The PDK used here is IHP SG13G2 with a modified .lib file: the timing, capacitance and power values were changed, while the .lef, .gds and wire RC files are unchanged. All results below are for the modified .lib, and differ from what the original PDK gives.

File: src/rtl/letc_core_stage_e1_if.sv
// D->E1 instruction bus, DTLB request channel, E1->E2 pipeline register and
// hazard control for the LETC E1 stage. The stage connects through the slave
// modport; the upstream/downstream side uses master.
interface letc_core_stage_e1_if;
    // D -> E1 instruction
    logic        i_d_valid;
    logic [31:0] i_d_pc;
    logic [31:0] i_d_rs1_val;
    logic [31:0] i_d_rs2_val;
    logic [31:0] i_d_imm;
    logic        i_d_op1_sel;
    logic        i_d_op2_sel;
    logic [3:0]  i_d_alu_op;
    logic [1:0]  i_d_br_type;
    logic [2:0]  i_d_br_cond;
    logic [1:0]  i_d_mem_op;
    logic [1:0]  i_d_mem_size;
    logic        i_d_mem_signed;
    logic [4:0]  i_d_rd_idx;
    logic        i_d_rd_we;
    // DTLB lookup request
    logic        o_dtlb_req_valid;
    logic [19:0] o_dtlb_req_vpn;
    logic        i_dtlb_req_ready;
    // E1 -> E2 pipeline register
    logic        o_e2_valid;
    logic [31:0] o_e2_pc;
    logic [31:0] o_e2_result;
    logic [31:0] o_e2_mem_addr;
    logic [31:0] o_e2_store_data;
    logic [1:0]  o_e2_mem_op;
    logic [1:0]  o_e2_mem_size;
    logic        o_e2_mem_signed;
    logic [4:0]  o_e2_rd_idx;
    logic        o_e2_rd_we;
    logic        o_e2_br_taken;
    logic [31:0] o_e2_br_target;
    // hazard control
    logic        o_stage_ready;
    logic        i_stage_flush;
    logic        i_stage_stall;

    modport master (
        output i_d_valid, i_d_pc, i_d_rs1_val, i_d_rs2_val, i_d_imm,
               i_d_op1_sel, i_d_op2_sel, i_d_alu_op, i_d_br_type, i_d_br_cond,
               i_d_mem_op, i_d_mem_size, i_d_mem_signed, i_d_rd_idx, i_d_rd_we,
               i_dtlb_req_ready, i_stage_flush, i_stage_stall,
        input  o_dtlb_req_valid, o_dtlb_req_vpn,
               o_e2_valid, o_e2_pc, o_e2_result, o_e2_mem_addr, o_e2_store_data,
               o_e2_mem_op, o_e2_mem_size, o_e2_mem_signed, o_e2_rd_idx,
               o_e2_rd_we, o_e2_br_taken, o_e2_br_target, o_stage_ready
    );

    modport slave (
        input  i_d_valid, i_d_pc, i_d_rs1_val, i_d_rs2_val, i_d_imm,
               i_d_op1_sel, i_d_op2_sel, i_d_alu_op, i_d_br_type, i_d_br_cond,
               i_d_mem_op, i_d_mem_size, i_d_mem_signed, i_d_rd_idx, i_d_rd_we,
               i_dtlb_req_ready, i_stage_flush, i_stage_stall,
        output o_dtlb_req_valid, o_dtlb_req_vpn,
               o_e2_valid, o_e2_pc, o_e2_result, o_e2_mem_addr, o_e2_store_data,
               o_e2_mem_op, o_e2_mem_size, o_e2_mem_signed, o_e2_rd_idx,
               o_e2_rd_we, o_e2_br_taken, o_e2_br_target, o_stage_ready
    );
endinterface

File: src/rtl/letc_core_stage_e1.sv
// LETC RV32 first execute stage: ALU, branch resolution, effective address,
// DTLB request and the E1->E2 pipeline register.
// Optional: define LETC_CORE_E1_DEBUG_EN to make o_debug a count of valid
// instructions captured into E2 (otherwise o_debug is tied to zero).
module letc_core_stage_e1 (
    input  logic                 i_clk,
    input  logic                 i_rst_n,
    letc_core_stage_e1_if.slave  bus,
    output logic [7:0]           o_debug
);
    localparam int unsigned XLEN  = 32;
    localparam int unsigned VPN_W = 20;

    logic [XLEN-1:0] op1, op2, alu_res, ea, pc_imm, pc_plus4;
    logic [XLEN-1:0] result, br_target;
    logic [4:0]      shamt;
    logic            cond_met, taken, is_jump, is_mem;
    logic            cmp_eq, cmp_lt, cmp_ltu;
    logic            tlb_req, stage_ready;

    // Operand selection and ALU
    always_comb begin
        op1     = bus.i_d_op1_sel ? bus.i_d_pc  : bus.i_d_rs1_val;
        op2     = bus.i_d_op2_sel ? bus.i_d_imm : bus.i_d_rs2_val;
        shamt   = op2[4:0];
        alu_res = op1 + op2;
        case (bus.i_d_alu_op)
            4'd1:    alu_res = op1 - op2;
            4'd2:    alu_res = op1 << shamt;
            4'd3:    alu_res = {{(XLEN-1){1'b0}}, $signed(op1) < $signed(op2)};
            4'd4:    alu_res = {{(XLEN-1){1'b0}}, op1 < op2};
            4'd5:    alu_res = op1 ^ op2;
            4'd6:    alu_res = op1 >> shamt;
            4'd7:    alu_res = XLEN'($signed(op1) >>> shamt);
            4'd8:    alu_res = op1 | op2;
            4'd9:    alu_res = op1 & op2;
            4'd10:   alu_res = op2;
            default: alu_res = op1 + op2;
        endcase
    end

    // Branch condition, redirect target and final result
    always_comb begin
        cmp_eq   = bus.i_d_rs1_val == bus.i_d_rs2_val;
        cmp_lt   = $signed(bus.i_d_rs1_val) < $signed(bus.i_d_rs2_val);
        cmp_ltu  = bus.i_d_rs1_val < bus.i_d_rs2_val;
        case (bus.i_d_br_cond)
            3'd0:    cond_met = cmp_eq;
            3'd1:    cond_met = ~cmp_eq;
            3'd4:    cond_met = cmp_lt;
            3'd5:    cond_met = ~cmp_lt;
            3'd6:    cond_met = cmp_ltu;
            3'd7:    cond_met = ~cmp_ltu;
            default: cond_met = 1'b0;
        endcase
        ea        = bus.i_d_rs1_val + bus.i_d_imm;
        pc_imm    = bus.i_d_pc + bus.i_d_imm;
        pc_plus4  = bus.i_d_pc + XLEN'(4);
        is_jump   = (bus.i_d_br_type == 2'd2) || (bus.i_d_br_type == 2'd3);
        taken     = is_jump || ((bus.i_d_br_type == 2'd1) && cond_met);
        br_target = (bus.i_d_br_type == 2'd3) ? (ea & ~XLEN'(1)) : pc_imm;
        result    = is_jump ? pc_plus4 : alu_res;
    end

    // DTLB request and back-pressure towards D
    always_comb begin
        is_mem      = (bus.i_d_mem_op == 2'd1) || (bus.i_d_mem_op == 2'd2);
        tlb_req     = bus.i_d_valid & is_mem & ~bus.i_stage_stall & ~bus.i_stage_flush;
        stage_ready = ~bus.i_stage_stall & ~(tlb_req & ~bus.i_dtlb_req_ready);
    end

    assign bus.o_dtlb_req_valid = tlb_req;
    assign bus.o_dtlb_req_vpn   = ea[XLEN-1 -: VPN_W];
    assign bus.o_stage_ready    = stage_ready;

    // E1->E2 pipeline register: reset > flush > stall > capture > bubble
    always_ff @(posedge i_clk) begin
        if (!i_rst_n) begin
            bus.o_e2_valid      <= 1'b0;
            bus.o_e2_pc         <= '0;
            bus.o_e2_result     <= '0;
            bus.o_e2_mem_addr   <= '0;
            bus.o_e2_store_data <= '0;
            bus.o_e2_mem_op     <= '0;
            bus.o_e2_mem_size   <= '0;
            bus.o_e2_mem_signed <= 1'b0;
            bus.o_e2_rd_idx     <= '0;
            bus.o_e2_rd_we      <= 1'b0;
            bus.o_e2_br_taken   <= 1'b0;
            bus.o_e2_br_target  <= '0;
        end else if (bus.i_stage_flush) begin
            bus.o_e2_valid    <= 1'b0;
            bus.o_e2_br_taken <= 1'b0;
        end else if (bus.i_stage_stall) begin
            // hold
        end else if (stage_ready) begin
            bus.o_e2_valid      <= bus.i_d_valid;
            bus.o_e2_pc         <= bus.i_d_pc;
            bus.o_e2_result     <= result;
            bus.o_e2_mem_addr   <= ea;
            bus.o_e2_store_data <= bus.i_d_rs2_val;
            bus.o_e2_mem_op     <= bus.i_d_mem_op;
            bus.o_e2_mem_size   <= bus.i_d_mem_size;
            bus.o_e2_mem_signed <= bus.i_d_mem_signed;
            bus.o_e2_rd_idx     <= bus.i_d_rd_idx;
            bus.o_e2_rd_we      <= bus.i_d_rd_we;
            bus.o_e2_br_taken   <= bus.i_d_valid & taken;
            bus.o_e2_br_target  <= br_target;
        end else begin
            bus.o_e2_valid    <= 1'b0;
            bus.o_e2_br_taken <= 1'b0;
        end
    end

`ifdef LETC_CORE_E1_DEBUG_EN
    logic [7:0] dbg_cnt;

    // Count valid instructions captured into E2
    always_ff @(posedge i_clk) begin
        if (!i_rst_n) begin
            dbg_cnt <= 8'h00;
        end else if (~bus.i_stage_flush & stage_ready & bus.i_d_valid) begin
            dbg_cnt <= dbg_cnt + 8'h01;
        end
    end

    assign o_debug = dbg_cnt;
`else
    assign o_debug = 8'h00;
`endif
endmodule

File: src/flat_wrapper.sv
// flat-port wrapper written by rule: the top's interface ports become plain ports
module letc_core_stage_e1_flat 
  (i_clk, i_rst_n, o_debug, bus_i_d_valid, bus_i_d_pc, bus_i_d_rs1_val, bus_i_d_rs2_val, bus_i_d_imm, bus_i_d_op1_sel, bus_i_d_op2_sel, bus_i_d_alu_op, bus_i_d_br_type, bus_i_d_br_cond, bus_i_d_mem_op, bus_i_d_mem_size, bus_i_d_mem_signed, bus_i_d_rd_idx, bus_i_d_rd_we, bus_i_dtlb_req_ready, bus_i_stage_flush, bus_i_stage_stall, bus_o_dtlb_req_valid, bus_o_dtlb_req_vpn, bus_o_e2_valid, bus_o_e2_pc, bus_o_e2_result, bus_o_e2_mem_addr, bus_o_e2_store_data, bus_o_e2_mem_op, bus_o_e2_mem_size, bus_o_e2_mem_signed, bus_o_e2_rd_idx, bus_o_e2_rd_we, bus_o_e2_br_taken, bus_o_e2_br_target, bus_o_stage_ready);
  letc_core_stage_e1_if bus_i ();
  input  logic i_clk;
  input  logic i_rst_n;
  output logic [7:0] o_debug;
  input wire logic [$bits(bus_i.i_d_valid)-1:0] bus_i_d_valid;
  input wire logic [$bits(bus_i.i_d_pc)-1:0] bus_i_d_pc;
  input wire logic [$bits(bus_i.i_d_rs1_val)-1:0] bus_i_d_rs1_val;
  input wire logic [$bits(bus_i.i_d_rs2_val)-1:0] bus_i_d_rs2_val;
  input wire logic [$bits(bus_i.i_d_imm)-1:0] bus_i_d_imm;
  input wire logic [$bits(bus_i.i_d_op1_sel)-1:0] bus_i_d_op1_sel;
  input wire logic [$bits(bus_i.i_d_op2_sel)-1:0] bus_i_d_op2_sel;
  input wire logic [$bits(bus_i.i_d_alu_op)-1:0] bus_i_d_alu_op;
  input wire logic [$bits(bus_i.i_d_br_type)-1:0] bus_i_d_br_type;
  input wire logic [$bits(bus_i.i_d_br_cond)-1:0] bus_i_d_br_cond;
  input wire logic [$bits(bus_i.i_d_mem_op)-1:0] bus_i_d_mem_op;
  input wire logic [$bits(bus_i.i_d_mem_size)-1:0] bus_i_d_mem_size;
  input wire logic [$bits(bus_i.i_d_mem_signed)-1:0] bus_i_d_mem_signed;
  input wire logic [$bits(bus_i.i_d_rd_idx)-1:0] bus_i_d_rd_idx;
  input wire logic [$bits(bus_i.i_d_rd_we)-1:0] bus_i_d_rd_we;
  input wire logic [$bits(bus_i.i_dtlb_req_ready)-1:0] bus_i_dtlb_req_ready;
  input wire logic [$bits(bus_i.i_stage_flush)-1:0] bus_i_stage_flush;
  input wire logic [$bits(bus_i.i_stage_stall)-1:0] bus_i_stage_stall;
  output wire logic [$bits(bus_i.o_dtlb_req_valid)-1:0] bus_o_dtlb_req_valid;
  output wire logic [$bits(bus_i.o_dtlb_req_vpn)-1:0] bus_o_dtlb_req_vpn;
  output wire logic [$bits(bus_i.o_e2_valid)-1:0] bus_o_e2_valid;
  output wire logic [$bits(bus_i.o_e2_pc)-1:0] bus_o_e2_pc;
  output wire logic [$bits(bus_i.o_e2_result)-1:0] bus_o_e2_result;
  output wire logic [$bits(bus_i.o_e2_mem_addr)-1:0] bus_o_e2_mem_addr;
  output wire logic [$bits(bus_i.o_e2_store_data)-1:0] bus_o_e2_store_data;
  output wire logic [$bits(bus_i.o_e2_mem_op)-1:0] bus_o_e2_mem_op;
  output wire logic [$bits(bus_i.o_e2_mem_size)-1:0] bus_o_e2_mem_size;
  output wire logic [$bits(bus_i.o_e2_mem_signed)-1:0] bus_o_e2_mem_signed;
  output wire logic [$bits(bus_i.o_e2_rd_idx)-1:0] bus_o_e2_rd_idx;
  output wire logic [$bits(bus_i.o_e2_rd_we)-1:0] bus_o_e2_rd_we;
  output wire logic [$bits(bus_i.o_e2_br_taken)-1:0] bus_o_e2_br_taken;
  output wire logic [$bits(bus_i.o_e2_br_target)-1:0] bus_o_e2_br_target;
  output wire logic [$bits(bus_i.o_stage_ready)-1:0] bus_o_stage_ready;
  assign bus_i.i_d_valid = bus_i_d_valid;
  assign bus_i.i_d_pc = bus_i_d_pc;
  assign bus_i.i_d_rs1_val = bus_i_d_rs1_val;
  assign bus_i.i_d_rs2_val = bus_i_d_rs2_val;
  assign bus_i.i_d_imm = bus_i_d_imm;
  assign bus_i.i_d_op1_sel = bus_i_d_op1_sel;
  assign bus_i.i_d_op2_sel = bus_i_d_op2_sel;
  assign bus_i.i_d_alu_op = bus_i_d_alu_op;
  assign bus_i.i_d_br_type = bus_i_d_br_type;
  assign bus_i.i_d_br_cond = bus_i_d_br_cond;
  assign bus_i.i_d_mem_op = bus_i_d_mem_op;
  assign bus_i.i_d_mem_size = bus_i_d_mem_size;
  assign bus_i.i_d_mem_signed = bus_i_d_mem_signed;
  assign bus_i.i_d_rd_idx = bus_i_d_rd_idx;
  assign bus_i.i_d_rd_we = bus_i_d_rd_we;
  assign bus_i.i_dtlb_req_ready = bus_i_dtlb_req_ready;
  assign bus_i.i_stage_flush = bus_i_stage_flush;
  assign bus_i.i_stage_stall = bus_i_stage_stall;
  assign bus_o_dtlb_req_valid = bus_i.o_dtlb_req_valid;
  assign bus_o_dtlb_req_vpn = bus_i.o_dtlb_req_vpn;
  assign bus_o_e2_valid = bus_i.o_e2_valid;
  assign bus_o_e2_pc = bus_i.o_e2_pc;
  assign bus_o_e2_result = bus_i.o_e2_result;
  assign bus_o_e2_mem_addr = bus_i.o_e2_mem_addr;
  assign bus_o_e2_store_data = bus_i.o_e2_store_data;
  assign bus_o_e2_mem_op = bus_i.o_e2_mem_op;
  assign bus_o_e2_mem_size = bus_i.o_e2_mem_size;
  assign bus_o_e2_mem_signed = bus_i.o_e2_mem_signed;
  assign bus_o_e2_rd_idx = bus_i.o_e2_rd_idx;
  assign bus_o_e2_rd_we = bus_i.o_e2_rd_we;
  assign bus_o_e2_br_taken = bus_i.o_e2_br_taken;
  assign bus_o_e2_br_target = bus_i.o_e2_br_target;
  assign bus_o_stage_ready = bus_i.o_stage_ready;
  letc_core_stage_e1 u_core (.i_clk(i_clk), .i_rst_n(i_rst_n), .bus(bus_i), .o_debug(o_debug));
endmodule
File: config.mk
export PLATFORM = ihp-sg13g2
export DESIGN_NAME = letc_core_stage_e1_flat
export DESIGN_NICKNAME = d
export VERILOG_FILES = /design/src/rtl/letc_core_stage_e1_if.sv /design/src/rtl/letc_core_stage_e1.sv /design/src/flat_wrapper.sv
export SDC_FILE = /design/constraint.sdc
export NUM_CORES = 1
export LEC_CHECK = 0
export BUFFER_PORTS_ARGS = -buffer_cell sg13g2_buf_2
export CAP_MARGIN = 20
export CELL_PAD_IN_SITES_DETAIL_PLACEMENT = 1
export CELL_PAD_IN_SITES_GLOBAL_PLACEMENT = 1
export CORE_MARGIN = 22
export CORE_UTILIZATION = 41
export DETAILED_ROUTE_END_ITERATION = 12
export LIB_FILES = /design/modified/sg13g2_stdcell_typ_1p20V_25C.lib
export PLACE_DENSITY_LB_ADDON = 0.2
export SLEW_MARGIN = 20
export SYNTH_ARGS = -nofsm -noshare
export SYNTH_HDL_FRONTEND = slang
export SYNTH_SLANG_ARGS = --single-unit
File: constraint.sdc
create_clock -name i_clk -period 3.5 [get_ports i_clk]
set_input_delay 0.35 -clock i_clk [delete_from_list [all_inputs] [get_ports i_clk]]
set_output_delay 0.35 -clock i_clk [all_outputs]
set_load 0.01 [all_outputs]
File: ihp-sg13g2_excerpts/config.mk
# Some lines of ihp-sg13g2/config.mk
# The design's config.mk overrides what is set with ?=.
export DONT_USE_CELLS += \
sg13g2_lgcp_1 \
sg13g2_sighold \
sg13g2_slgcp_1 \
sg13g2_dfrbp_2
export IO_PLACER_V ?= Metal2
export IO_PLACER_H ?= Metal3
export CORE_MARGIN ?= 17.5
export PLACE_DENSITY ?= 0.65
export MIN_ROUTING_LAYER    ?= Metal2
export MAX_ROUTING_LAYER    ?= Metal5
File: ihp-sg13g2_excerpts/tech.lef
# Some lines of ihp-sg13g2/lef/sg13g2_tech.lef
LAYER Metal1
  TYPE ROUTING ;
  DIRECTION HORIZONTAL ;
  PITCH 0.42 ;
  WIDTH 0.16 ;
END Metal1
LAYER Metal2
  TYPE ROUTING ;
  DIRECTION VERTICAL ;
  PITCH 0.48 ;
  WIDTH 0.20 ;
END Metal2
LAYER Metal3
  TYPE ROUTING ;
  DIRECTION HORIZONTAL ;
  PITCH 0.42 ;
  WIDTH 0.20 ;
END Metal3
LAYER Metal4
  TYPE ROUTING ;
  DIRECTION VERTICAL ;
  PITCH 0.48 ;
  WIDTH 0.20 ;
END Metal4
LAYER Metal5
  TYPE ROUTING ;
  DIRECTION HORIZONTAL ;
  PITCH 0.42 ;
  WIDTH 0.20 ;
END Metal5
# Some lines of ihp-sg13g2/lef/sg13g2_stdcell.lef
SITE CoreSite
  CLASS CORE ;
  SIZE 0.48 BY 3.78 ;
END CoreSite
File: ihp-sg13g2_excerpts/setRC.tcl
# Some lines of ihp-sg13g2/setRC.tcl
# kohm/um and pF/um, for estimates until the routed wires are extracted.
set_layer_rc -layer Metal2 -resistance 2.53519E-03 -capacitance 1.69121E-04
set_layer_rc -layer Metal3 -resistance 1.54329E-03 -capacitance 1.82832E-04
set_layer_rc -layer Metal4 -resistance 6.31424E-04 -capacitance 1.66454E-04
set_layer_rc -layer Metal5 -resistance 6.84051E-04 -capacitance 8.57431E-05
set_wire_rc -signal -resistance 2.07259E-03 -capacitance 1.73072E-04
set_wire_rc -clock -resistance 2.48603E-03 -capacitance 1.44812E-04
File: ihp-sg13g2_excerpts/modified/cells.lib
/* Modified .lib (not the original IHP SG13G2 values) */
/* Excerpt of the modified library that the flow read. Cells: for some kinds of gate, the type with
   the most instances after synthesis (run 1). It also covers part of the worst setup path after
   synthesis (run 1). Some of that path's arcs have their delay table, with only the index points
   near the path's slews and loads. Of an arc's conditions, only those that set its delay on the
   path are kept. The other tables are samples, cut to their first index points. Everything else is
   left out. */
/* /design/modified/sg13g2_stdcell_typ_1p20V_25C.lib (modified) */
library (sg13g2_stdcell_typ_1p20V_25C) {
  delay_model : table_lookup;
  capacitive_load_unit (1,pf);
  leakage_power_unit : "1pW";
  time_unit : "1ns";
  voltage_unit : "1V";
  nom_voltage : 1.2;
  power_lut_template (POWER_7x7ds1) {
    variable_1 : input_transition_time;
    variable_2 : total_output_net_capacitance;
  }
  lu_table_template (TIMING_DELAY_7x7ds1) {
    variable_1 : input_net_transition;
    variable_2 : total_output_net_capacitance;
  }
  power_lut_template (passive_POWER_7x1ds1) {
    variable_1 : input_transition_time;
  }
  cell (sg13g2_a21o_1) {
    area : 12.7008;
    pin (X) {
      direction : "output";
      function : "((A1*A2)+B1)";
      max_capacitance : 0.3;
      timing () {
        related_pin : "A2";
        timing_sense : positive_unate;
        timing_type : combinational;
        when : "!B1";
        cell_rise (TIMING_DELAY_7x7ds1) {
          index_1 ("0.0966, 0.174, 0.3294");
          index_2 ("0.001, 0.0234, 0.039");
          values ( \
            "0.109657, 0.175697, 0.216526", \
            "0.132219, 0.199278, 0.240174", \
            "0.166256, 0.235147, 0.276038" \
          );
        }
      }
    }
    pin (A1) {
      direction : "input";
      capacitance : 0.00380461;
    }
    pin (A2) {
      direction : "input";
      capacitance : 0.00393028;
    }
    pin (B1) {
      direction : "input";
      capacitance : 0.00368428;
    }
  }
  cell (sg13g2_a21oi_1) {
    area : 9.072;
    cell_leakage_power : 145.386;
    pin (Y) {
      direction : "output";
      function : "!((A1*A2)+B1)";
      max_capacitance : 0.3;
      internal_power () {
        related_pin : "B1";
        rise_power (POWER_7x7ds1) {
          index_1 ("0.0186, 0.0966, 0.174");
          index_2 ("0.001, 0.0234, 0.039");
          values ( \
            "0.00176382, 0.00211574, 0.00208328", \
            "0.00171707, 0.00192001, 0.00195778", \
            "0.00183819, 0.0018598, 0.0019066" \
          );
        }
      }
    }
    pin (A1) {
      direction : "input";
      capacitance : 0.00421949;
    }
    pin (A2) {
      direction : "input";
      capacitance : 0.00426929;
    }
    pin (B1) {
      direction : "input";
      capacitance : 0.00402961;
    }
  }
  cell (sg13g2_and2_1) {
    area : 9.072;
    cell_leakage_power : 189.902;
    pin (X) {
      direction : "output";
      function : "(A*B)";
      max_capacitance : 0.3;
    }
    pin (A) {
      direction : "input";
      capacitance : 0.00254256;
    }
    pin (B) {
      direction : "input";
      capacitance : 0.00253612;
    }
  }
  cell (sg13g2_and4_1) {
    area : 14.5152;
    pin (X) {
      direction : "output";
      function : "(A*B*C*D)";
      max_capacitance : 0.3;
      timing () {
        related_pin : "D";
        timing_sense : positive_unate;
        timing_type : combinational;
        cell_rise (TIMING_DELAY_7x7ds1) {
          index_1 ("0.0186, 0.0966, 0.174");
          index_2 ("0.001, 0.0234");
          values ( \
            "0.164809, 0.262568", \
            "0.19779, 0.296001", \
            "0.222013, 0.321458" \
          );
        }
      }
    }
    pin (A) {
      direction : "input";
      capacitance : 0.00236977;
    }
    pin (B) {
      direction : "input";
      capacitance : 0.00249579;
    }
    pin (C) {
      direction : "input";
      capacitance : 0.00249119;
    }
    pin (D) {
      direction : "input";
      capacitance : 0.00249915;
    }
  }
  cell (sg13g2_buf_1) {
    area : 7.2576;
    cell_leakage_power : 202.983;
    pin (X) {
      direction : "output";
      function : "A";
      max_capacitance : 0.3;
    }
    pin (A) {
      direction : "input";
      capacitance : 0.00239919;
    }
  }
  cell (sg13g2_buf_4) {
    area : 14.5152;
    pin (X) {
      direction : "output";
      function : "A";
      max_capacitance : 1.2;
      timing () {
        related_pin : "A";
        timing_sense : positive_unate;
        timing_type : combinational;
        cell_rise (TIMING_DELAY_7x7ds1) {
          index_1 ("0.0186, 0.0966");
          index_2 ("0.001, 0.0936");
          values ( \
            "0.0843266, 0.174302", \
            "0.133949, 0.225331" \
          );
        }
      }
    }
    pin (A) {
      direction : "input";
      capacitance : 0.00392428;
    }
  }
  cell (sg13g2_dfrbpq_1) {
    area : 48.9888;
    cell_leakage_power : 1072.08;
    pin (Q) {
      direction : "output";
      function : "IQ";
      max_capacitance : 0.3;
      timing () {
        related_pin : "CLK";
        timing_sense : non_unate;
        timing_type : rising_edge;
        cell_rise (TIMING_DELAY_7x7ds1) {
          index_1 ("0.0186, 0.0966, 0.174");
          index_2 ("0.001, 0.0234");
          values ( \
            "0.207895, 0.294669", \
            "0.257864, 0.345404", \
            "0.292004, 0.379383" \
          );
        }
      }
    }
    pin (CLK) {
      direction : "input";
      capacitance : 0.00335131;
      internal_power () {
        rise_power (passive_POWER_7x1ds1) {
          index_1 ("0.0186, 0.0966, 0.174");
          values ( \
            "0.0118201, 0.0114067, 0.011435" \
          );
        }
      }
    }
    pin (D) {
      direction : "input";
      capacitance : 0.00171774;
    }
    pin (RESET_B) {
      direction : "input";
      capacitance : 0.00615486;
    }
    ff (IQ,IQN) {
      clear : "RESET_B'";
      clocked_on : "CLK";
      next_state : "D";
    }
  }
  cell (sg13g2_inv_1) {
    area : 5.4432;
    cell_leakage_power : 134.827;
    pin (Y) {
      direction : "output";
      function : "!(A)";
      max_capacitance : 0.3;
      timing () {
        related_pin : "A";
        timing_sense : negative_unate;
        timing_type : combinational;
        cell_rise (TIMING_DELAY_7x7ds1) {
          index_1 ("0.0186, 0.0966");
          index_2 ("0.001, 0.0234");
          values ( \
            "0.0195365, 0.0806521", \
            "0.0378417, 0.12101" \
          );
        }
      }
    }
    pin (A) {
      direction : "input";
      capacitance : 0.00321154;
    }
  }
  cell (sg13g2_mux2_1) {
    area : 18.144;
    cell_leakage_power : 347.338;
    pin (X) {
      direction : "output";
      function : "(!S*A0)+(S*A1)";
      max_capacitance : 0.3;
      timing () {
        related_pin : "A0";
        timing_sense : positive_unate;
        timing_type : combinational;
        cell_rise (TIMING_DELAY_7x7ds1) {
          index_1 ("0.0186, 0.0966, 0.174");
          index_2 ("0.001, 0.0234, 0.039");
          values ( \
            "0.0785401, 0.148746, 0.192875", \
            "0.113845, 0.184382, 0.228606", \
            "0.13787, 0.209294, 0.253661" \
          );
        }
      }
    }
    pin (A0) {
      direction : "input";
      capacitance : 0.00289177;
    }
    pin (A1) {
      direction : "input";
      capacitance : 0.00299999;
    }
    pin (S) {
      direction : "input";
      capacitance : 0.00525232;
    }
  }
  cell (sg13g2_nand2_1) {
    area : 7.2576;
    cell_leakage_power : 122.681;
    pin (Y) {
      direction : "output";
      function : "!(A*B)";
      max_capacitance : 0.3;
      internal_power () {
        related_pin : "B";
        rise_power (POWER_7x7ds1) {
          index_1 ("0.0186, 0.0966, 0.174");
          index_2 ("0.001, 0.0234");
          values ( \
            "0.00161125, 0.00173311", \
            "0.00148524, 0.00162067", \
            "0.00158133, 0.00156973" \
          );
        }
      }
    }
    pin (A) {
      direction : "input";
      capacitance : 0.00297251;
    }
    pin (B) {
      direction : "input";
      capacitance : 0.00306746;
    }
  }
  cell (sg13g2_nand4_1) {
    area : 10.8864;
    pin (Y) {
      direction : "output";
      function : "!(A*B*C*D)";
      max_capacitance : 0.3;
      timing () {
        related_pin : "D";
        timing_sense : negative_unate;
        timing_type : combinational;
        cell_fall (TIMING_DELAY_7x7ds1) {
          index_1 ("0.0186, 0.0966, 0.174");
          index_2 ("0.001, 0.0234, 0.039");
          values ( \
            "0.0779789, 0.245237, 0.360433", \
            "0.102266, 0.272586, 0.388121", \
            "0.11891, 0.29463, 0.410671" \
          );
        }
      }
    }
    pin (A) {
      direction : "input";
      capacitance : 0.00295716;
    }
    pin (B) {
      direction : "input";
      capacitance : 0.00310065;
    }
    pin (C) {
      direction : "input";
      capacitance : 0.00311994;
    }
    pin (D) {
      direction : "input";
      capacitance : 0.00308932;
    }
  }
  cell (sg13g2_nor2_1) {
    area : 7.2576;
    cell_leakage_power : 169.993;
    pin (Y) {
      direction : "output";
      function : "!(A+B)";
      max_capacitance : 0.3;
      timing () {
        related_pin : "B";
        timing_sense : negative_unate;
        timing_type : combinational;
        cell_rise (TIMING_DELAY_7x7ds1) {
          index_1 ("0.0966, 0.174, 0.3294");
          index_2 ("0.001, 0.0234, 0.039");
          values ( \
            "0.0554024, 0.193029, 0.278712", \
            "0.0671405, 0.224627, 0.311533", \
            "0.0831598, 0.280123, 0.376014" \
          );
        }
      }
    }
    pin (A) {
      direction : "input";
      capacitance : 0.00428736;
    }
    pin (B) {
      direction : "input";
      capacitance : 0.00411587;
    }
  }
  cell (sg13g2_o21ai_1) {
    area : 9.072;
    cell_leakage_power : 197.558;
    pin (Y) {
      direction : "output";
      function : "!((A1+A2)*B1)";
      max_capacitance : 0.3;
      timing () {
        related_pin : "A1";
        timing_sense : negative_unate;
        timing_type : combinational;
        cell_rise (TIMING_DELAY_7x7ds1) {
          index_1 ("0.0186, 0.0966, 0.174");
          index_2 ("0.001, 0.0234, 0.039");
          values ( \
            "0.0995938, 0.333204, 0.493166", \
            "0.142069, 0.381488, 0.541871", \
            "0.169687, 0.42281, 0.583781" \
          );
        }
      }
    }
    pin (A1) {
      direction : "input";
      capacitance : 0.00384357;
    }
    pin (A2) {
      direction : "input";
      capacitance : 0.00380828;
    }
    pin (B1) {
      direction : "input";
      capacitance : 0.00365898;
    }
  }
  cell (sg13g2_or2_1) {
    area : 9.072;
    cell_leakage_power : 191.875;
    pin (X) {
      direction : "output";
      function : "(A+B)";
      max_capacitance : 0.3;
      timing () {
        related_pin : "A";
        timing_sense : positive_unate;
        timing_type : combinational;
        cell_rise (TIMING_DELAY_7x7ds1) {
          index_1 ("0.0186, 0.0966, 0.174");
          index_2 ("0.001, 0.0234");
          values ( \
            "0.062567, 0.135799", \
            "0.103819, 0.177631", \
            "0.130422, 0.205199" \
          );
        }
      }
    }
    pin (A) {
      direction : "input";
      capacitance : 0.00360437;
    }
    pin (B) {
      direction : "input";
      capacitance : 0.0033538;
    }
  }
  cell (sg13g2_tiehi) {
    area : 7.2576;
    cell_leakage_power : 86.5185;
    pin (L_HI) {
      direction : "output";
      function : "1";
    }
  }
  cell (sg13g2_xnor2_1) {
    area : 14.5152;
    cell_leakage_power : 292.15;
    pin (Y) {
      direction : "output";
      function : "!(A^B)";
      max_capacitance : 0.3;
    }
    pin (A) {
      direction : "input";
      capacitance : 0.00618397;
    }
    pin (B) {
      direction : "input";
      capacitance : 0.00559714;
    }
  }
  cell (sg13g2_xor2_1) {
    area : 14.5152;
    pin (X) {
      direction : "output";
      function : "(A^B)";
      max_capacitance : 0.3;
      timing () {
        related_pin : "B";
        timing_sense : positive_unate;
        timing_type : combinational;
        when : "!A";
        cell_fall (TIMING_DELAY_7x7ds1) {
          index_1 ("0.0186, 0.0966, 0.174");
          index_2 ("0.001, 0.0234");
          values ( \
            "0.0817741, 0.143295", \
            "0.1133, 0.176279", \
            "0.134767, 0.199332" \
          );
        }
      }
    }
    pin (A) {
      direction : "input";
      capacitance : 0.0063198;
    }
    pin (B) {
      direction : "input";
      capacitance : 0.00564917;
    }
  }
}
Results with the modified .lib:
---- The excerpt's cells in the synthesized netlist (run 1) ----
cells by type
  cell                           number  total area (um^2)
  nand2_1                        439     3,186.1
  a21oi_1                        437     3,964.5
  nor2_1                         330     2,395.0
  buf_1                          282     2,046.6
  o21ai_1                        253     2,295.2
  dfrbpq_1                       173     8,475.1
  xnor2_1                        161     2,336.9
  mux2_1                         141     2,558.3
  inv_1                          93      506.2
  xor2_1                         82      1,190.2
  a21o_1                         66      838.3
  and2_1                         54      489.9
  buf_4                          31      450.0
  or2_1                          31      281.2
  nand4_1                        26      283.0
  and4_1                         10      145.2
  tiehi                          1       7.3
  types not in the excerpt (21)  586     6,491.7
  all cells                      3,196   37,940.7

---- Cell delays on the worst setup path before layout (run 1) ----
Ideal clock, no wire load.
start of the path
  path kind ............................... input port to flip-flop
  arrival at the input port ............... 0.3500 ns
arcs
  cell      pins   edges       input transition (ns)  load (pF)  arc delay (ns)
  buf_4     A->X   rise->rise  0.0000                 0.0383     0.1086
  and4_1    D->X   rise->rise  0.0642                 0.0082     0.2157
  and2_1    B->X   rise->rise  0.0696                 0.0082     0.1338
  and2_1    B->X   rise->rise  0.0599                 0.0028     0.1096
  buf_2     A->X   rise->rise  0.0345                 0.0151     0.1015
  and4_1    D->X   rise->rise  0.0510                 0.0082     0.2099
  and4_1    D->X   rise->rise  0.0702                 0.0082     0.2180
  and4_1    D->X   rise->rise  0.0703                 0.0082     0.2181
  and4_1    D->X   rise->rise  0.0731                 0.0028     0.1958
  buf_2     A->X   rise->rise  0.0460                 0.0128     0.1040
  nand3_1   C->Y   rise->fall  0.0463                 0.0125     0.1287
  nor2_1    B->Y   fall->rise  0.1271                 0.0154     0.1533
  and4_1    D->X   rise->rise  0.1470                 0.0028     0.2216
  buf_2     A->X   rise->rise  0.0473                 0.0114     0.1022
  and2_1    B->X   rise->rise  0.0432                 0.0028     0.1018
  buf_2     A->X   rise->rise  0.0338                 0.0120     0.0956
  nand4_1   D->Y   rise->fall  0.0440                 0.0056     0.1201
  xor2_1    B->X   fall->fall  0.1049                 0.0029     0.1211
  nand3_1   C->Y   fall->rise  0.0542                 0.0032     0.0492
  nand2b_1  B->Y   rise->fall  0.0375                 0.0079     0.0690
  a221oi_1  C1->Y  fall->rise  0.0571                 0.0040     0.0906
  a21o_1    A2->X  rise->rise  0.1125                 0.0017     0.1164
at the end point
  data arrival time ....................... 3.3345 ns
  data required time ...................... 3.3448 ns
  path slack .............................. 0.0103 ns

Results with the modified .lib:
==> results of run 1 <==
==> layer usage <==
metal	GRT usage	share of wire	up-vias
Metal1	-	-	12786
Metal2	0.358	0.47	12941
Metal3	0.246	0.45	1248
Metal4	0.0131	0.076	21
Metal5	0	0.00098	-
==> timing repair <==
action | 4_1_cts | 5_1_grt
endpoints found under the setup margin | 7 | 33
pin swaps | 26 | 47
setup buffers | 47 | 49
resized for setup | 17 | 35
==> per-stage QoR <==
stage	hold slack, ns	instance area (µm²)
after global placement	0.357	44500
final	0.175	47700
after global routing	0.0999	47700
after floorplan	0.367	39200
after detailed placement	0.361	44500
after CTS	0.101	47300
==> registers in the layout, indices dropped and copies added (netlist names), 2 cells and up <==
register                    cells
u_core.bus.o_e2_br_target      32
u_core.bus.o_e2_mem_addr       32
u_core.bus.o_e2_mem_op          2
u_core.bus.o_e2_mem_size        2
u_core.bus.o_e2_pc             32
u_core.bus.o_e2_rd_idx          5
u_core.bus.o_e2_result         32
u_core.bus.o_e2_store_data     32
==> cells by family (layout without fill, tap and decap cells) <==
kind of cell,count (synthesis),count (layout),synth area share
xor gates and xnor gates,243,243,0.0930
muxes,143,143,0.0694
DFF,173,173,0.223
and+or+nand+nor,1235,1235,0.267
AOI/OAI and AO/OA,902,902,0.238
other,2,181,0.000383
buffers and inverters,498,1323,0.109
==> power by group through the flow <==
stage	clock (µW)	sequential [µW]	combinational, µW
2_1_floorplan	0	3100	1750
3_3_place_gp	0	3090	2620
3_5_place_dp	0	3090	2710
4_1_cts	3270	3070	2760
5_1_grt	3360	3080	3090
6_report	3260	3070	2880
==> Yosys cell counts (76+ instances only) <==
cell type | instances | area share
nor2_1 | 330 | 0.063
buf_2 | 76 | 0.018
nor3_1 | 80 | 0.019
a21oi_1 | 437 | 0.10
inv_1 | 93 | 0.013
mux2_1 | 141 | 0.067
a221oi_1 | 85 | 0.033
xor2_1 | 82 | 0.031
xnor2_1 | 161 | 0.062
dfrbpq_1 | 173 | 0.22
buf_1 | 282 | 0.054
o21ai_1 | 253 | 0.060
nand2_1 | 439 | 0.084
==> cell type report <==
type	instances	share of cell area
Multi-Input combinational cell	2523	0.534
Timing Repair Buffer	1168	0.202
Sequential cell	173	0.178
Clock buffer	49	0.0466
Tie cell	181	0.0275
Inverter	93	0.0107
Clock inverter	13	0.00148
==> worst reg2reg max path: stages (launching register included) <==
cell	delay (ns)
dfrbpq_1	0.28
a21oi_1	0.08
o21ai_1	0.13
nor2_1	0.11
a221oi_1	0.18
a21o_1	0.13
==> final timing paths <==
path | startpoint | endpoint | cells after the start
max reg2reg | u_core.bus.o_e2_result[31] | u_core.bus.o_e2_result[31] | 5
max | bus_i_d_rs1_val[3] | u_core.bus.o_e2_br_target[10] | 34
min reg2reg | u_core.bus.o_e2_pc[22] | u_core.bus.o_e2_pc[22] | 2
min | bus_i_d_rd_idx[4] | u_core.bus.o_e2_rd_idx[4] | 3
==> metrics.md, run 1 <==
| Metric | Value |
|---|---|
| CTS max path bufs | 3 |
| Nets | 4345 |
| Layout Skew | 0 ns |
| Psw | 2720 µW |
| First-pass GRT wire length | 210000 µm |
| I/O Buffers | 350 |
| Gr usage total | 0.151 |
| Slowest cell on crit path | o21ai_1 |
| Routed via count | 27.0k |
| Layout cell share with drive strength beyond 1 | 0.127 |
| Non-Filler Instances | 4200 |
| Clk pwr share | 0.354 |
| Area of the multi-input gates | 25500 µm² |
| Setup TNS | -1.72 ns |
| Part of the cycle the worst path needs | 1.13 |
| Yosys Warn Count | 1 |
| Taps Inserted | 0 |
| Post-CTS Hold Fix Bufs | 0 |
| Metal3 wire length | 65900 µm |
| Ys flop type | dfrbpq_1 |
| Initial Util | 0.413 |
| Reg clk slew, reported paths | 0.03 ns |
| Final HPWL DP | 122000 µm |
| Max-fanout violation count | 1 |
| Minimum clock period | 3.95 ns |
| Synth Register Bits | 173 |
| Cell with the most instances on the worst path | buf_1 |
| Antenna cells | 0 |
| Setup WS pre-CTS | -0.459 ns |
| Area grow syn2layout | 25.7% |
| CTS root buf | buf_16 |
| Fill cell count | 7163 |
| # DRC | 0 |
| Slowest stage delay, CP | 0.21 ns |
| Data required time at the worst endpoint | 3.70 ns |
| CTS tree | built |
| Final setup violation count | 9 |
| Most frequent cells in the layout | buf_1 (728), nand2_1 (437), a21oi_1 (427), buf_2 (409), nor2_1 (324) |
| Crit-path leading delay family | buffers and inverters |
| DRT Pass-1 Iters | 5 |
| Clock sink total | 173 |
| Power Dens Cells | 193 nW/µm² |
| Internal | 6490 µW |
| Mapped Area | 37900 µm² |
| Die width | 348 µm |
| Initial DRC Count | 2122 |
| Leak pwr | 3.90 µW |
| Max-Cap Viols | 0 |
| Crit end category | flop |
| Post-route setup slack | -0.454 ns |
| IO Count | 359 |
| Fmax | 0.253 GHz |
| Reg2reg setup slack | 2.44 ns |
| Worst slew margin | 0.771 |
| Final ANT Viol Nets | 0 |
| Synth Instances | 3196 |
| Vias per cell | 6.43 |
| Grt ovf | 0 |
| Largest net degree at the start of global routing | 17 |
| Arr. time, crit path | 4.15 ns |
| Power, Total | 9210 µW |
| H-Tree Depth | 5 |
| Post-DR wirelength/cell | 34.9 µm |
| Sequential-to-total area share from yosys stat | 0.223 |
| Commonest non-fill, non-tap cell in the layout | buf_1 |
| GPL Wtd Cong | 0.629 |
| Combinational Power Share | 0.313 |
| Worst-margin pin slew | 0.575 ns |
| Syn avg cell area | 11.9 µm² |
| Cts bufs inserted | 49 |
| RSZ-0062 raised after global routing | true |
| Vias in the first global route | 27.1k |
| Failing checks | fanout limit, setup timing |
| WL Metal2 | 69400 µm |
| Critical path class | in2reg |
| Core area | 91900 µm² |
| Max IR drop VDD | 0.00521 V |
| Metal4 WL | 11100 µm |
| Clock Latency Late Sink | 0.39 ns |
| Die height | 348 µm |
| Count of cell types in the netlist | 38 |
| Sequential share of power | 0.333 |
| Crit path max fanout | 5 |
| Pins over their slew limit | 0 |
| CP bufs+invs | 22 |
| Status | finished with violations |
| Final WL | 147000 µm |
| Final Hold Fails | 0 |
| Row Count | 80 |
| Sw Ratio | 0.295 |
| Initial antenna violation count | 0 |
| HP Class | in2reg |
| CP Launch Type | primary input |
| Inst Count DP | 4062 |
| Final Util | 0.519 |
| FF+latch area | 8480 µm² |
| Die ar. | 121000 µm² |
No activity file was read; power rests on OpenSTA's default activity.
==> inputs of run 2 (changes only) <==
--- a/config.mk
+++ b/config.mk
@@ -9,11 +9,10 @@
 export CAP_MARGIN = 20
 export CELL_PAD_IN_SITES_DETAIL_PLACEMENT = 1
 export CELL_PAD_IN_SITES_GLOBAL_PLACEMENT = 1
-export CORE_MARGIN = 22
 export CORE_UTILIZATION = 41
 export DETAILED_ROUTE_END_ITERATION = 12
 export LIB_FILES = /design/modified/sg13g2_stdcell_typ_1p20V_25C.lib
-export PLACE_DENSITY_LB_ADDON = 0.2
+export PLACE_DENSITY_LB_ADDON = 0.1
 export SLEW_MARGIN = 20
 export SYNTH_ARGS = -nofsm -noshare
 export SYNTH_HDL_FRONTEND = slang
Results with the modified .lib:
==> metrics.md, run 2 (synthesized netlist as in run 1, its figures left out) <==
| Metric | Value |
|---|---|
| Cts bufs inserted | 49 (unchanged) |
| Combinational Power Share | 0.309 (-0.004) |
| Crit-path leading delay family | buffers and inverters |
| CTS root buf | buf_16 |
| Initial antenna violation count | 0 (unchanged) |
| Final Util | 0.515 (-0.00375) |
| Pins over their slew limit | 0 (unchanged) |
| DRT Pass-1 Iters | 5 (unchanged) |
| Grt ovf | 0 (unchanged) |
| Area grow syn2layout | 24.8% |
| HP Class | in2reg |
| Taps Inserted | 0 (unchanged) |
| Most frequent cells in the layout | buf_1 (664), nand2_1 (439), a21oi_1 (432), buf_2 (402), nor2_1 (327) |
| Final HPWL DP | 121000 µm (-0.62%) |
| CP bufs+invs | 13 (-41%) |
| Routed via count | 26.3k (-2.6%) |
| Final WL | 142000 µm (-2.8%) |
| Cell with the most instances on the worst path | buf_1 |
| Die width | 339 µm (-2.6%) |
| CTS tree | built |
| Vias in the first global route | 26.2k (-3.4%) |
| Post-route setup slack | -0.198 ns (+0.256 ns) |
| CTS max path bufs | 3 (unchanged) |
| Failing checks | fanout limit, setup timing |
| Initial DRC Count | 1970 (-7.2%) |
| Critical path class | in2reg |
| Slowest cell on crit path | nor4_2 |
| Part of the cycle the worst path needs | 1.06 (-0.0730) |
| Post-DR wirelength/cell | 34.4 µm (-1.5%) |
| Hold WS | 0.180 ns (+0.00459 ns) |
| IO Count | 359 (unchanged) |
| First-pass GRT wire length | 205000 µm (-2.3%) |
| Final setup violation count | 5 (-4) |
| Max IR drop VDD | 0.00718 V (+38%) |
| Final Hold Fails | 0 (unchanged) |
| Worst slew margin | 0.710 (-0.0605) |
| Arr. time, crit path | 3.91 ns (-0.24 ns) |
| Gr usage total | 0.155 (+0.00359) |
| Commonest non-fill, non-tap cell in the layout | buf_1 |
| Clock sink total | 173 (unchanged) |
| Layout Skew | 0 ns (unchanged) |
| # DRC | 0 (unchanged) |
| H-Tree Depth | 5 (unchanged) |
| Reg clk slew, reported paths | 0.03 ns (about the same) |
| Layout cell share with drive strength beyond 1 | 0.124 (-0.00284) |
| Worst-margin pin slew | 0.727 ns (+0.152 ns) |
| Row Count | 80 (unchanged) |
| Leak pwr | 3.97 µW (+1.8%) |
| Final ANT Viol Nets | 0 (unchanged) |
| Crit end category | flop |
| Sw Ratio | 0.291 (-0.00382) |
| Core area | 91900 µm² (unchanged) |
| Max-Cap Viols | 0 (unchanged) |
| GPL Wtd Cong | 0.600 (-4.5%) |
| Power Dens Cells | 193 nW/µm² (about the same) |
| Die height | 339 µm (-2.6%) |
| Psw | 2660 µW (-2.0%) |
| RSZ-0062 raised after global routing | true |
| CP Launch Type | primary input |
| Vias per cell | 6.35 (-1.3%) |
| Sequential share of power | 0.336 (+0.003) |
| I/O Buffers | 350 (unchanged) |
| Minimum clock period | 3.70 ns (-0.256 ns) |
| Largest net degree at the start of global routing | 17 (unchanged) |
| Slowest stage delay, CP | 0.19 ns (-0.02 ns) |
| Clk pwr share | 0.355 (about the same) |
| Initial Util | 0.413 (unchanged) |
| Internal | 6480 µW (-0.17%) |
| Status | finished with violations |
| Fmax | 0.270 GHz (+6.9%) |
| Nets | 4288 (-1.3%) |
| Crit path max fanout | 4 (-1) |
| Die ar. | 115000 µm² (-5.1%) |
| Clock Latency Late Sink | 0.35 ns (-0.04 ns) |
| Antenna cells | 0 (unchanged) |
| Max-fanout violation count | 1 (unchanged) |
| Data required time at the worst endpoint | 3.71 ns (about the same) |
==> run 2: cell count changes in the layout (fill, tap and decap cells not counted), sizes merged <==
cell,before,now
buf,1217,1145
dlygate4sd3,0,15
==> run 2: power groups by stage <==
stage | Sequential (µW) | Clock, µW | Combinational [µW]
finish | 3070 | 3240 | 2830
floorplan | 3100 | 0 | 1750
detailed placement | 3090 | 0 | 2690
CTS | 3070 | 3260 | 2730
global route | 3080 | 3400 | 3040
global placement | 3090 | 0 | 2620
==> run 2: final timing paths <==
path	startpoint	endpoint	slack, ns	depth (start not counted)
max	bus_i_d_imm[0]	u_core.bus.o_e2_mem_addr[31]	-0.20	30
min reg2reg	u_core.bus.o_e2_mem_addr[4]	u_core.bus.o_e2_mem_addr[4]	0.37	2
max reg2reg	u_core.bus.o_e2_result[31]	u_core.bus.o_e2_result[31]	2.45	5
min	bus_i_d_rd_we	u_core.bus.o_e2_rd_we	0.18	3
==> run 2: cell type report <==
| cell class | instances | area (µm²) |
|---|---|---|
| Sequential cell | 173 | 8480 |
| Inverter | 93 | 513 |
| Fill cell | 7130 | 44500 |
| Clock inverter | 13 | 70.8 |
| Multi-Input combinational cell | 2523 | 25400 |
| Tie cell | 181 | 1310 |
| Timing Repair Buffer | 1111 | 9350 |
| Clock buffer | 49 | 2220 |
==> run 2: tightest hold or removal path, cell delays in order <==
cell and delay (ns):
buf_2 0.07, nand2_1 0.04, a21oi_1 0.05
==> run 2: layer usage <==
| layer | wire [µm] | track usage | up-vias |
|---|---|---|---|
| Metal1 | - | - | 12667 |
| Metal2 | 66700 | 0.358 | 12483 |
| Metal3 | 66100 | 0.260 | 1118 |
| Metal4 | 9340 | 0.0110 | 22 |
| Metal5 | 178 | 0 | - |
==> run 2: per-stage QoR <==
stage | std cells | instance area, µm² | total power (µW) | worst slack (ns) | setup TNS (ns)
2_1_floorplan | 3375 | 39200 | 4850 | 0.0103 | 0
3_3_place_gp | 4018 | 44200 | 5710 | -0.151 | -1.20
3_5_place_dp | 4018 | 44200 | 5780 | -0.338 | -4.94
4_1_cts | 4102 | 46700 | 9060 | -0.0329 | -0.0329
5_1_grt | 4143 | 47400 | 9520 | -0.301 | -1.44
6_report | 4143 | 47400 | 9140 | -0.198 | -0.496
==> run 2: timing repair <==
item,in CTS,in global routing
gates resized for setup,12,29
pin swaps,22,45
endpoints found under the hold margin,0,15
endpoints found under the setup margin,4,15
hold buffers,0,15
gates cloned,0,0
setup buffers,25,28
